==> config.mk <==
export PLATFORM = ihp-sg13g2
export DESIGN_NAME = conv_axis_egress
export DESIGN_NICKNAME = d
export VERILOG_FILES = /design/src/rtl/lrf_pkg.sv /design/src/rtl/lrf_sync_fifo.sv /design/src/rtl/conv_axis_egress.sv
export SDC_FILE = /design/constraint.sdc
export NUM_CORES = 2
export LEC_CHECK = 0
export BUFFER_PORTS_ARGS = -buffer_cell sg13g2_buf_2
export CAP_MARGIN = 20
export CORE_MARGIN = 20
export CORE_UTILIZATION = 31
export DETAILED_ROUTE_END_ITERATION = 7
export SYNTH_ARGS = -nofsm -noshare
export SYNTH_HDL_FRONTEND = slang
export SYNTH_HIERARCHICAL = 1
export SYNTH_SLANG_ARGS = --single-unit
==> constraint.sdc <==
create_clock -name s_axis_aclk -period 2.4 [get_ports s_axis_aclk]
set_input_delay 0.24 -clock s_axis_aclk [delete_from_list [all_inputs] [get_ports s_axis_aclk]]
set_output_delay 0.24 -clock s_axis_aclk [all_outputs]
set_load 0.03 [all_outputs]
==> src/rtl/lrf_pkg.sv <==
// Shared constants and types for the line-rate filter datapath.
// Pixel/beat geometry and the egress wrapper's FSM encoding.
package lrf_pkg;

    localparam int unsigned PIXEL_WIDTH             = 8;
    localparam int unsigned PIXELS_PER_BEAT         = 16;
    localparam int unsigned WORD_WIDTH              = PIXEL_WIDTH * PIXELS_PER_BEAT;
    localparam int unsigned BEATS_PER_FRAME_DEFAULT = 16384;

    typedef enum logic [1:0] {
        IDLE   = 2'd0,
        STREAM = 2'd1,
        FLUSH  = 2'd2
    } egress_state_t;

endpackage

==> src/rtl/lrf_sync_fifo.sv <==
// Single-clock first-word-fall-through FIFO: o_data always shows the head entry.
// A push into an empty FIFO becomes visible as the head on the following cycle.
module lrf_sync_fifo
    import lrf_pkg::*;
#(
    parameter int unsigned WIDTH = WORD_WIDTH + 1,
    parameter int unsigned DEPTH = 16
) (
    input  logic                       i_clk,
    input  logic                       i_rst,
    input  logic                       i_push,
    input  logic [WIDTH-1:0]           i_data,
    input  logic                       i_pop,
    output logic [WIDTH-1:0]           o_data,
    output logic                       o_empty,
    output logic [$clog2(DEPTH+1)-1:0] o_count
);

    localparam int unsigned PTR_W = $clog2(DEPTH);
    localparam int unsigned CNT_W = $clog2(DEPTH + 1);

    logic [WIDTH-1:0] r_mem [DEPTH];
    logic [PTR_W-1:0] r_wr_ptr;
    logic [PTR_W-1:0] r_rd_ptr;
    logic [CNT_W-1:0] r_count;
    logic             w_push;
    logic             w_pop;

    assign w_push = i_push & (r_count != CNT_W'(DEPTH));
    assign w_pop  = i_pop & (r_count != '0);

    always_ff @(posedge i_clk) begin
        if (i_rst) begin
            r_wr_ptr <= '0;
            r_rd_ptr <= '0;
            r_count  <= '0;
        end else begin
            if (w_push) r_wr_ptr <= r_wr_ptr + 1'b1;
            if (w_pop)  r_rd_ptr <= r_rd_ptr + 1'b1;
            case ({w_push, w_pop})
                2'b10:   r_count <= r_count + 1'b1;
                2'b01:   r_count <= r_count - 1'b1;
                default: r_count <= r_count;
            endcase
        end
    end

    // Storage carries no reset so it can map onto RAM.
    always_ff @(posedge i_clk) begin
        if (w_push) r_mem[r_wr_ptr] <= i_data;
    end

    assign o_data  = r_mem[r_rd_ptr];
    assign o_empty = (r_count == '0);
    assign o_count = r_count;

endmodule

==> src/rtl/conv_axis_egress.sv <==
// Flow-control wrapper downstream of the stall-able convolution core: steps the core,
// tracks beats in flight, buffers results and drives an AXI4-Stream master.
module conv_axis_egress
    import lrf_pkg::*;
#(
    parameter int unsigned DATA_WIDTH      = WORD_WIDTH,
    parameter int unsigned LATENCY         = 10,
    parameter int unsigned DEPTH           = 16,
    parameter int unsigned BEATS_PER_FRAME = BEATS_PER_FRAME_DEFAULT
) (
    input  logic                  s_axis_aclk,
    input  logic                  s_axis_areset,
    input  logic                  s_axis_tvalid,
    input  logic                  s_axis_tlast,
    output logic                  s_axis_tready,
    output logic                  core_en,
    input  logic [DATA_WIDTH-1:0] core_tdata,
    output logic [DATA_WIDTH-1:0] m_axis_tdata,
    output logic                  m_axis_tvalid,
    output logic                  m_axis_tlast,
    input  logic                  m_axis_tready,
    output logic                  err_tlast
);

    localparam int unsigned OCC_W = $clog2(DEPTH + 1);
    localparam int unsigned CNT_W = (BEATS_PER_FRAME > 1) ? $clog2(BEATS_PER_FRAME) : 1;
    localparam logic [CNT_W-1:0] LAST_BEAT = CNT_W'(BEATS_PER_FRAME - 1);

    egress_state_t       r_state;
    egress_state_t       w_state_next;
    logic [LATENCY-1:0]  r_vpipe;
    logic [OCC_W-1:0]    r_occ;
    logic [CNT_W-1:0]    r_in_cnt;
    logic [CNT_W-1:0]    r_out_cnt;
    logic                r_err;
    logic                w_credit_ok;
    logic                w_s_hs;
    logic                w_m_hs;
    logic                w_push;
    logic                w_tag;
    logic [DATA_WIDTH:0] w_head;
    logic                w_empty;
    logic [OCC_W-1:0]    w_fifo_count;

    // occ counts every beat accepted but not yet sent downstream, so the FIFO never overflows.
    assign w_credit_ok = (r_occ < OCC_W'(DEPTH));
    assign w_s_hs      = s_axis_tvalid & s_axis_tready;
    assign w_m_hs      = m_axis_tvalid & m_axis_tready;
    assign w_push      = core_en & r_vpipe[LATENCY-1];
    assign w_tag       = (r_out_cnt == LAST_BEAT);

    always_comb begin
        w_state_next  = r_state;
        s_axis_tready = 1'b0;
        core_en       = 1'b0;
        if (!s_axis_areset) begin
            unique case (r_state)
                IDLE, STREAM: begin
                    s_axis_tready = w_credit_ok;
                    core_en       = s_axis_tvalid & w_credit_ok;
                    if (s_axis_tvalid && w_credit_ok) begin
                        w_state_next = s_axis_tlast ? FLUSH : STREAM;
                    end
                end
                FLUSH: begin
                    core_en = 1'b1;
                    if (r_vpipe == '0) w_state_next = IDLE;
                end
                default: w_state_next = IDLE;
            endcase
        end
    end

    always_ff @(posedge s_axis_aclk) begin
        if (s_axis_areset) begin
            r_state   <= IDLE;
            r_vpipe   <= '0;
            r_occ     <= '0;
            r_in_cnt  <= '0;
            r_out_cnt <= '0;
            r_err     <= 1'b0;
        end else begin
            r_state <= w_state_next;
            if (core_en) r_vpipe <= (r_vpipe << 1) | LATENCY'(w_s_hs);
            case ({w_s_hs, w_m_hs})
                2'b10:   r_occ <= r_occ + 1'b1;
                2'b01:   r_occ <= r_occ - 1'b1;
                default: r_occ <= r_occ;
            endcase
            if (w_s_hs) begin
                r_in_cnt <= (r_in_cnt == LAST_BEAT) ? '0 : r_in_cnt + 1'b1;
                if (s_axis_tlast != (r_in_cnt == LAST_BEAT)) r_err <= 1'b1;
            end
            if (w_push) r_out_cnt <= w_tag ? '0 : r_out_cnt + 1'b1;
        end
    end

    lrf_sync_fifo #(
        .WIDTH(DATA_WIDTH + 1),
        .DEPTH(DEPTH)
    ) u_fifo (
        .i_clk  (s_axis_aclk),
        .i_rst  (s_axis_areset),
        .i_push (w_push),
        .i_data ({w_tag, core_tdata}),
        .i_pop  (w_m_hs),
        .o_data (w_head),
        .o_empty(w_empty),
        .o_count(w_fifo_count)
    );

    a_fifo_within_credit: assert property (@(posedge s_axis_aclk) disable iff (s_axis_areset)
        w_fifo_count <= r_occ);

    assign m_axis_tvalid = ~w_empty;
    assign m_axis_tdata  = w_head[DATA_WIDTH-1:0];
    assign m_axis_tlast  = w_head[DATA_WIDTH] & ~w_empty;
    assign err_tlast     = r_err;

endmodule
==> ihp-sg13g2_excerpts/config.mk <==
# Excerpt of ihp-sg13g2/config.mk
# A value set with ?= is a default, which the design's own settings replace.
export DONT_USE_CELLS += \
sg13g2_lgcp_1 \
sg13g2_sighold \
sg13g2_slgcp_1 \
sg13g2_dfrbp_2
export IO_PLACER_V ?= Metal2
export IO_PLACER_H ?= Metal3
export CORE_MARGIN ?= 17.5
export PLACE_DENSITY ?= 0.65
export MIN_ROUTING_LAYER    ?= Metal2
export MAX_ROUTING_LAYER    ?= Metal5
==> ihp-sg13g2_excerpts/tech.lef <==
# Excerpt of ihp-sg13g2/lef/sg13g2_tech.lef
LAYER Metal1
  TYPE ROUTING ;
  DIRECTION HORIZONTAL ;
  PITCH 0.42 ;
  WIDTH 0.16 ;
END Metal1
LAYER Metal2
  TYPE ROUTING ;
  DIRECTION VERTICAL ;
  PITCH 0.48 ;
  WIDTH 0.20 ;
END Metal2
LAYER Metal3
  TYPE ROUTING ;
  DIRECTION HORIZONTAL ;
  PITCH 0.42 ;
  WIDTH 0.20 ;
END Metal3
LAYER Metal4
  TYPE ROUTING ;
  DIRECTION VERTICAL ;
  PITCH 0.48 ;
  WIDTH 0.20 ;
END Metal4
LAYER Metal5
  TYPE ROUTING ;
  DIRECTION HORIZONTAL ;
  PITCH 0.42 ;
  WIDTH 0.20 ;
END Metal5
# Excerpt of ihp-sg13g2/lef/sg13g2_stdcell.lef
SITE CoreSite
  CLASS CORE ;
  SIZE 0.48 BY 3.78 ;
END CoreSite
==> ihp-sg13g2_excerpts/setRC.tcl <==
# Excerpt of ihp-sg13g2/setRC.tcl
# kohm/um and pF/um, for estimates until the routed wires are extracted.
set_layer_rc -layer Metal2 -resistance 2.53519E-03 -capacitance 1.69121E-04
set_layer_rc -layer Metal3 -resistance 1.54329E-03 -capacitance 1.82832E-04
set_layer_rc -layer Metal4 -resistance 6.31424E-04 -capacitance 1.66454E-04
set_layer_rc -layer Metal5 -resistance 6.84051E-04 -capacitance 8.57431E-05
set_wire_rc -signal -resistance 2.07259E-03 -capacitance 1.73072E-04
set_wire_rc -clock -resistance 2.48603E-03 -capacitance 1.44812E-04
==> ihp-sg13g2_excerpts/cells.lib <==
/* Parts of the Liberty data used for synthesis and timing (excerpt, values as in the source). It
   holds, for a selection of cell families, the type with the most total area after synthesis. It
   also covers part of the worst setup path after synthesis. Delay tables are given for some arcs of
   that path, cut to the rows and columns near its slews and loads. Where several tables fit an
   arc's edges, the slowest sets its delay; tables that set no delay on this path are left out.
   Further tables are examples, with their first few index points only. Other cells, attributes and
   tables are omitted. */
/* ihp-sg13g2/lib/sg13g2_stdcell_typ_1p20V_25C.lib */
library (sg13g2_stdcell_typ_1p20V_25C) {
  delay_model : table_lookup;
  capacitive_load_unit (1,pf);
  leakage_power_unit : "1pW";
  time_unit : "1ns";
  voltage_unit : "1V";
  nom_temperature : 25;
  nom_voltage : 1.2;
  operating_conditions (sg13g2_stdcell_typ_1p20V_25C) {
    process : 1;
    temperature : 25;
    voltage : 1.2;
  }
  lu_table_template (TIMING_DELAY_7x7ds1) {
    variable_1 : input_net_transition;
    variable_2 : total_output_net_capacitance;
  }
  power_lut_template (passive_POWER_7x1ds1) {
    variable_1 : input_transition_time;
  }
  cell (sg13g2_a22oi_1) {
    area : 10.8486;
    cell_leakage_power : 138.865;
    pin (Y) {
      direction : "output";
      function : "!((A1*A2)+(B1*B2))";
    }
    pin (A1) {
      direction : "input";
      capacitance : 0.00310361;
    }
    pin (A2) {
      direction : "input";
      capacitance : 0.00309569;
    }
    pin (B1) {
      direction : "input";
      capacitance : 0.00303787;
    }
    pin (B2) {
      direction : "input";
      capacitance : 0.00301539;
    }
  }
  cell (sg13g2_buf_16) {
    area : 45.36;
    cell_leakage_power : 1385.39;
    pin (X) {
      direction : "output";
      function : "A";
      timing () {
        related_pin : "A";
        timing_sense : positive_unate;
        timing_type : combinational;
        cell_rise (TIMING_DELAY_7x7ds1) {
          index_1 ("0.0186, 0.0966");
          index_2 ("0.001, 0.3744");
          values ( \
            "0.0559696, 0.129942", \
            "0.09361, 0.168776" \
          );
        }
      }
    }
    pin (A) {
      direction : "input";
      capacitance : 0.0170499;
    }
  }
  cell (sg13g2_buf_8) {
    area : 23.5872;
    pin (X) {
      direction : "output";
      function : "A";
      timing () {
        related_pin : "A";
        timing_sense : positive_unate;
        timing_type : combinational;
        cell_fall (TIMING_DELAY_7x7ds1) {
          index_1 ("0.0186, 0.0966, 0.174");
          index_2 ("0.001, 0.1872");
          values ( \
            "0.0630408, 0.128584", \
            "0.100198, 0.166951", \
            "0.124937, 0.193854" \
          );
        }
      }
    }
    pin (A) {
      direction : "input";
      capacitance : 0.00856578;
    }
  }
  cell (sg13g2_dfrbpq_1) {
    area : 48.9888;
    cell_leakage_power : 510.516;
    pin (Q) {
      direction : "output";
      function : "IQ";
      timing () {
        related_pin : "CLK";
        timing_sense : non_unate;
        timing_type : rising_edge;
        cell_fall (TIMING_DELAY_7x7ds1) {
          index_1 ("0.0186, 0.0966");
          index_2 ("0.001, 0.0234");
          values ( \
            "0.154285, 0.209118", \
            "0.191894, 0.246853" \
          );
        }
      }
    }
    pin (CLK) {
      direction : "input";
      capacitance : 0.00276968;
      internal_power () {
        rise_power (passive_POWER_7x1ds1) {
          index_1 ("0.0186, 0.0966");
          values ( \
            "0.0110468, 0.0106605" \
          );
        }
      }
    }
    pin (D) {
      direction : "input";
      capacitance : 0.00141962;
    }
    pin (RESET_B) {
      direction : "input";
      capacitance : 0.00508666;
    }
    ff (IQ,IQN) {
      clear : "RESET_B'";
      clocked_on : "CLK";
      next_state : "D";
    }
  }
  cell (sg13g2_mux2_1) {
    area : 18.144;
    cell_leakage_power : 246.339;
    pin (X) {
      direction : "output";
      function : "(!S*A0)+(S*A1)";
      timing () {
        related_pin : "A0";
        timing_sense : positive_unate;
        timing_type : combinational;
        cell_fall (TIMING_DELAY_7x7ds1) {
          index_1 ("0.0186, 0.0966");
          index_2 ("0.001, 0.0234");
          values ( \
            "0.0971854, 0.171616", \
            "0.128783, 0.204304" \
          );
        }
      }
    }
    pin (A0) {
      direction : "input";
      capacitance : 0.00278055;
    }
    pin (A1) {
      direction : "input";
      capacitance : 0.00288461;
    }
    pin (S) {
      direction : "input";
      capacitance : 0.00505031;
    }
  }
  cell (sg13g2_nand2_1) {
    area : 7.2576;
    cell_leakage_power : 81.2456;
    pin (Y) {
      direction : "output";
      function : "!(A*B)";
    }
    pin (A) {
      direction : "input";
      capacitance : 0.00288593;
    }
    pin (B) {
      direction : "input";
      capacitance : 0.00297812;
    }
  }
  cell (sg13g2_nand2b_2) {
    area : 14.5152;
    pin (Y) {
      direction : "output";
      function : "!(!A_N*B)";
      timing () {
        related_pin : "A_N";
        timing_sense : positive_unate;
        timing_type : combinational;
        cell_fall (TIMING_DELAY_7x7ds1) {
          index_1 ("0.0186, 0.0966, 0.174");
          index_2 ("0.001, 0.0468");
          values ( \
            "0.0842136, 0.188233", \
            "0.122387, 0.226631", \
            "0.148539, 0.254066" \
          );
        }
      }
    }
    pin (A_N) {
      direction : "input";
      capacitance : 0.00219968;
    }
    pin (B) {
      direction : "input";
      capacitance : 0.00561566;
    }
  }
  cell (sg13g2_nor2_1) {
    area : 7.2576;
    pin (Y) {
      direction : "output";
      function : "!(A+B)";
      timing () {
        related_pin : "A";
        timing_sense : negative_unate;
        timing_type : combinational;
        cell_rise (TIMING_DELAY_7x7ds1) {
          index_1 ("0.0186, 0.0966");
          index_2 ("0.001, 0.0234");
          values ( \
            "0.0419479, 0.172917", \
            "0.0656106, 0.20404" \
          );
        }
      }
    }
    pin (A) {
      direction : "input";
      capacitance : 0.00304068;
    }
    pin (B) {
      direction : "input";
      capacitance : 0.00291906;
    }
  }
  cell (sg13g2_o21ai_1) {
    area : 9.072;
    pin (Y) {
      direction : "output";
      function : "!((A1+A2)*B1)";
      timing () {
        related_pin : "B1";
        timing_sense : negative_unate;
        timing_type : combinational;
        when : "(!A1 * A2)";
        cell_fall (TIMING_DELAY_7x7ds1) {
          index_1 ("0.0186, 0.0966");
          index_2 ("0.001, 0.0234, 0.039");
          values ( \
            "0.0305325, 0.125421, 0.189685", \
            "0.0513187, 0.164905, 0.230136" \
          );
        }
      }
    }
    pin (A1) {
      direction : "input";
      capacitance : 0.00337155;
    }
    pin (A2) {
      direction : "input";
      capacitance : 0.0033406;
    }
    pin (B1) {
      direction : "input";
      capacitance : 0.00320963;
    }
  }
}
The excerpt's cells in the synthesized netlist
{"cell": "dfrbpq_1", "n": 2127, "area_um2": 104199.2}
{"cell": "mux2_1", "n": 2120, "area_um2": 38465.3}
{"cell": "buf_16", "n": 151, "area_um2": 6849.4}
{"cell": "a22oi_1", "n": 209, "area_um2": 2267.4}
{"cell": "buf_8", "n": 77, "area_um2": 1816.2}
{"cell": "nand2_1", "n": 117, "area_um2": 849.1}
{"cell": "nor2_1", "n": 72, "area_um2": 522.5}
{"cell": "o21ai_1", "n": 18, "area_um2": 163.3}
{"cell": "nand2b_2", "n": 1, "area_um2": 14.5}
{"cell": "types not in the excerpt (29)", "n": 1288, "area_um2": 26412.2}
{"cell": "all cells", "n": 6180, "area_um2": 181559.1}

Worst setup path after synthesis, arc by arc
Ideal clock, no wire load.
{"block": "synth_path_start", "path_type": "register -> register", "launch_clock_arrival_ns": 0.0000}
{"cell": "dfrbpq_1", "pins": "CLK->Q", "edges": "rise->fall", "in_slew_ns": 0.0000, "fanout": 5, "output_load_pF": 0.0168, "arc_delay_ns": 0.1839, "t_out_ns": 0.1839}
{"cell": "nand2b_2", "pins": "A_N->Y", "edges": "fall->fall", "in_slew_ns": 0.0597, "fanout": 8, "output_load_pF": 0.0267, "arc_delay_ns": 0.1628, "t_out_ns": 0.3467}
{"cell": "mux2_1", "pins": "A0->X", "edges": "fall->fall", "in_slew_ns": 0.0921, "fanout": 5, "output_load_pF": 0.0145, "arc_delay_ns": 0.1725, "t_out_ns": 0.5192}
{"cell": "buf_2", "pins": "A->X", "edges": "fall->fall", "in_slew_ns": 0.0684, "fanout": 10, "output_load_pF": 0.0303, "arc_delay_ns": 0.1241, "t_out_ns": 0.6433}
{"cell": "nor2_1", "pins": "A->Y", "edges": "fall->rise", "in_slew_ns": 0.0590, "fanout": 1, "output_load_pF": 0.0027, "arc_delay_ns": 0.0642, "t_out_ns": 0.7075}
{"cell": "buf_2", "pins": "A->X", "edges": "rise->rise", "in_slew_ns": 0.0569, "fanout": 7, "output_load_pF": 0.0200, "arc_delay_ns": 0.1038, "t_out_ns": 0.8114}
{"cell": "o21ai_1", "pins": "B1->Y", "edges": "rise->fall", "in_slew_ns": 0.0531, "fanout": 1, "output_load_pF": 0.0084, "arc_delay_ns": 0.0739, "t_out_ns": 0.8853}
{"cell": "buf_8", "pins": "A->X", "edges": "fall->fall", "in_slew_ns": 0.0707, "fanout": 6, "output_load_pF": 0.0316, "arc_delay_ns": 0.0988, "t_out_ns": 0.9840}
{"cell": "buf_16", "pins": "A->X", "edges": "fall->fall", "in_slew_ns": 0.0290, "fanout": 10, "output_load_pF": 0.0470, "arc_delay_ns": 0.0763, "t_out_ns": 1.0603}
{"cell": "nor4_2", "pins": "C->Y", "edges": "fall->rise", "in_slew_ns": 0.0251, "fanout": 1, "output_load_pF": 0.0087, "arc_delay_ns": 0.1398, "t_out_ns": 1.2001}
{"cell": "buf_8", "pins": "A->X", "edges": "rise->rise", "in_slew_ns": 0.1383, "fanout": 6, "output_load_pF": 0.0695, "arc_delay_ns": 0.1346, "t_out_ns": 1.3346}
{"cell": "buf_16", "pins": "A->X", "edges": "rise->rise", "in_slew_ns": 0.0518, "fanout": 7, "output_load_pF": 0.1214, "arc_delay_ns": 0.0960, "t_out_ns": 1.4306}
{"cell": "buf_16", "pins": "A->X", "edges": "rise->rise", "in_slew_ns": 0.0449, "fanout": 10, "output_load_pF": 0.0510, "arc_delay_ns": 0.0786, "t_out_ns": 1.5092}
{"cell": "mux2_1", "pins": "S->X", "edges": "rise->fall", "in_slew_ns": 0.0277, "fanout": 1, "output_load_pF": 0.0014, "arc_delay_ns": 0.1438, "t_out_ns": 1.6530}
{"block": "synth_path_end", "t_arrival_ns": 1.6530, "t_required_ns": 2.2777, "path_slack_ns": 0.6247}

==> impl_results.md <==
- Synth Flop Type: dfrbpq_1
- Global-route wire length before repair: roughly 520,000 um
- Row count: around 200
- Pwr dens: approximately 380 mW/mm2
- Grt Metal3 use: 11.5%
- Ys Warns: 4
- DR vias/cell: a little under 6
- Register area share after synthesis: a little under three fifths
- CP max-delay cell: nor3_2
- GPL Wtd Cong: roughly 0.47
- Setup violators final: 0
- Area of the multi-input gates: between 0.06 and 0.07 mm2
- H-tree levels: 6
- IO Port Bufs: approximately 270
- Seq cells post-synth: 2,127
- DRT Wirelength: 355,000 um
- IO Pins: 266
- Fill count: between 30,000 and 40,000
- Die span in y: just over 800 um
- GR Util All Layers: under 10%
- FMAX: between 0.4 and 0.5 GHz
- Unrepaired setup endpoints after global routing: true
- Peak VDD IR: around 7.3 mV
- Final Slew Violations: 0
- Metal2 Usage GRT: roughly 16%
- TritonCTS clock tree: done
- Busiest grt layer: Metal2
- Final Hold Fails: 0
- Startpoint Class: flop
- Simple-gate share of the synthesized area: under 10%
- Main combinational cell family by area after synthesis: multiplexers
- Crit path largest cell delay: ~240 ps
- Initial antenna violation count: 22
- Post-Syn Area: 0.182 mm2
- Post-synthesis cell count: 6,180
- Core area: 0.581 mm2
- Drt first pass iters: 5
- Worst skew pair latency: 490 ps
- Hold WS: around 140 ps
- Period utilization: between 80% and 90%
- Failing checks: fanout limit
- Setup ws final: ~260 ps
- DIE WIDTH: between 800 and 900 um
- Worst Setup End Kind: flop
- Max-fanout violation count: 4
- Mux share of post-synthesis cell area: around a third
- Largest net degree at the start of global routing: 17
- XOR/XNOR Fraction of Synth Area: less than 1%
- Min cycle time layout: 2140 ps
- Avg Inst Size Synth: 29.4 um2
- Complex-gate fraction of the synthesized area: under 10%
- GR Overflow Total: 0
- Iteration-0 DRC count of the detailed router: 2,177
- Post-route insts no fill: roughly 9,400
- CTS Root Cell: buf_16
- WL/cell: 37.7 um
- Die Footprint: 0.649 mm2
- Layout Skew: between 20 and 25 ps
- Power Total: 84,200 uW
- DR vias: around 56,000
- Starting density of the core: a little under a third
- Number of tapcells: 0
- Sequential Area: between 0.1 and 0.15 mm2
- Sum Neg Setup Slack: 0 ps
- Area Overhead vs Synth: 20.6%
- Bufs on Longest Clock Path: 4
- Post-synth cell types: 38
- Total CTS buffers: approximately 340
- Placed cells: ~8,900
- Final ANT Viol Nets: 0
- Drt drc: 0
- Pleak: about 24 uW
- Max-slew headroom: a little over 80%
- Hold Crit Class: input pin to flop
- Status: finished, violations left
- Clock Pin Slew Worst Setup and Hold Paths: 20 ps
- Maxcap violations: 0
- Least-Margin Pin Slew: ~450 ps
- Layout Nets: 9,492
- Post-Place Setup Slack: -163 ps
- Metal4 Usage GRT: less than 1%
- WP data arrival: approximately 2500 ps
- Share of layout cells above drive strength 1: 13.5%
- Critical path required time: 2750 ps
- Critical path, cell by cell: nand2b_2 > mux2_1 > nor2_2 > buf_2 > o21ai_1 > buf_4 > buf_4 > nor3_2 > buf_8 > buf_8 > buf_1 > mux2_1
- CTS Sinks: roughly 2,100
- DP HPWL: approximately 270,000 um
- Number of global-route vias before repair: between 60,000 and 70,000
- Peak fanout along the critical path: 7
- Critical Setup Path Class: flop to flop
## final cells by class
| class | instances | share of cell area, % |
|---|---|---|
| flip-flops and latches | 2127 | 47.6 |
| diodes | 3 | 0.00746 |
| clock inverters | 2 | 0.00580 |
| multi-input cells | 3312 | 29.6 |
| repair buffers | 1431 | 7.61 |
| clock buffers | 391 | 8.08 |
| tie cells | 2127 | 7.05 |
| inverters | 24 | 0.0605 |
## Yosys cell counts, drive strengths merged, types with 5 or more instances
| library cell | count | area share, % |
|---|---|---|
| nor2 | 73 | 0.29 |
| a221oi | 5 | 0.040 |
| nand4 | 16 | 0.096 |
| or2 | 5 | 0.025 |
| inv | 24 | 0.073 |
| and3 | 6 | 0.042 |
| nand2 | 117 | 0.47 |
| a21oi | 71 | 0.35 |
| nand3 | 15 | 0.075 |
| mux2 | 2120 | 21 |
| buf | 715 | 7.0 |
| a22oi | 209 | 1.2 |
| nor3 | 17 | 0.10 |
| nand2b | 7 | 0.038 |
| and2 | 5 | 0.025 |
| mux4 | 515 | 11 |
| dfrbpq | 2127 | 57 |
| nor2b | 67 | 0.34 |
| nor4 | 15 | 0.10 |
| xnor2 | 11 | 0.088 |
| o21ai | 18 | 0.090 |
| or3 | 7 | 0.049 |
## critical path: cells and delay by family, from the launching register on
family                 cells  cell delay [ps]
AOI/OAI and AO/OA          1               60
buffers and inverters      6              840
DFF                        1              220
and+or+nand+nor            3              500
muxes                      2              380
## path summary, 6_finish.rpt
| kind | start | end | slack [ps] | cells after the start |
|---|---|---|---|---|
| setup / recovery | r_occ[4] | u_fifo/r_mem[9][62] | 260 | 12 |
| hold / removal | core_tdata[73] | u_fifo/r_mem[1][73] | 140 | 3 |
| setup reg to reg | r_occ[4] | u_fifo/r_mem[9][62] | 260 | 12 |
| hold reg to reg | err_tlast | err_tlast | 300 | 2 |
## logic make-up (layout without fill, tap and decap cells)
logic type / Yosys count / count (layout)
AO/OA/AOI/OAI: 306 / 306
AND/OR/NAND/NOR: 358 / 358
flip-flops: 2127 / 2127
XOR/XNOR: 13 / 13
other: 2 / 2130
multiplexers: 2635 / 2635
buffers and inverters: 739 / 1848
## sequential cells by signal, summed over array words and instances, names as in the netlist, named ones only
signal	flops
r_in_cnt	14
err_tlast	1
r_occ	5
r_state	2
r_vpipe	10
r_out_cnt	14
u_fifo/o_count	5
u_fifo/r_mem	2064
u_fifo/r_rd_ptr	4
u_fifo/r_wr_ptr	4
## where the power goes
group	internal (uW)	switching [uW]
combinational	273	846
sequential	48100	10.1
clock	23600	11400
## repair_timing
action | in CTS | in global routing
setup endpoints to repair | 427 | 245
setup buffers | 4 | 7
hold buffers | 130 | 0
gates resized for setup | 207 | 111
pin swaps | 7 | 17
endpoints found under the hold margin | 861 | 0
cloned | 0 | 0
## layer usage
metal / wire length (um) / share of wire (%)
Metal5: 157 / 0.044
Metal4: 3240 / 0.91
Metal3: 161000 / 45
Metal2: 190000 / 54
## stage by stage
step           area (um2)  utilization [%]
2_1_floorplan      197000                -
3_3_place_gp       198000             34.0
3_5_place_dp       198000             34.0
4_1_cts            218000             37.6
5_1_grt            219000             37.7
6_report           219000             37.7
## placed cells by master (no fill, tap or decap), drive strengths merged, types with 71 or more instances in the layout
cell / n
dlygate4sd3: 130
dfrbpq: 2127
a21oi: 71
nand2: 117
nor2: 73
a22oi: 209
mux2: 2120
buf: 1692
mux4: 515
tiehi: 2127
Note: power is estimated with default switching activity, not from simulation.
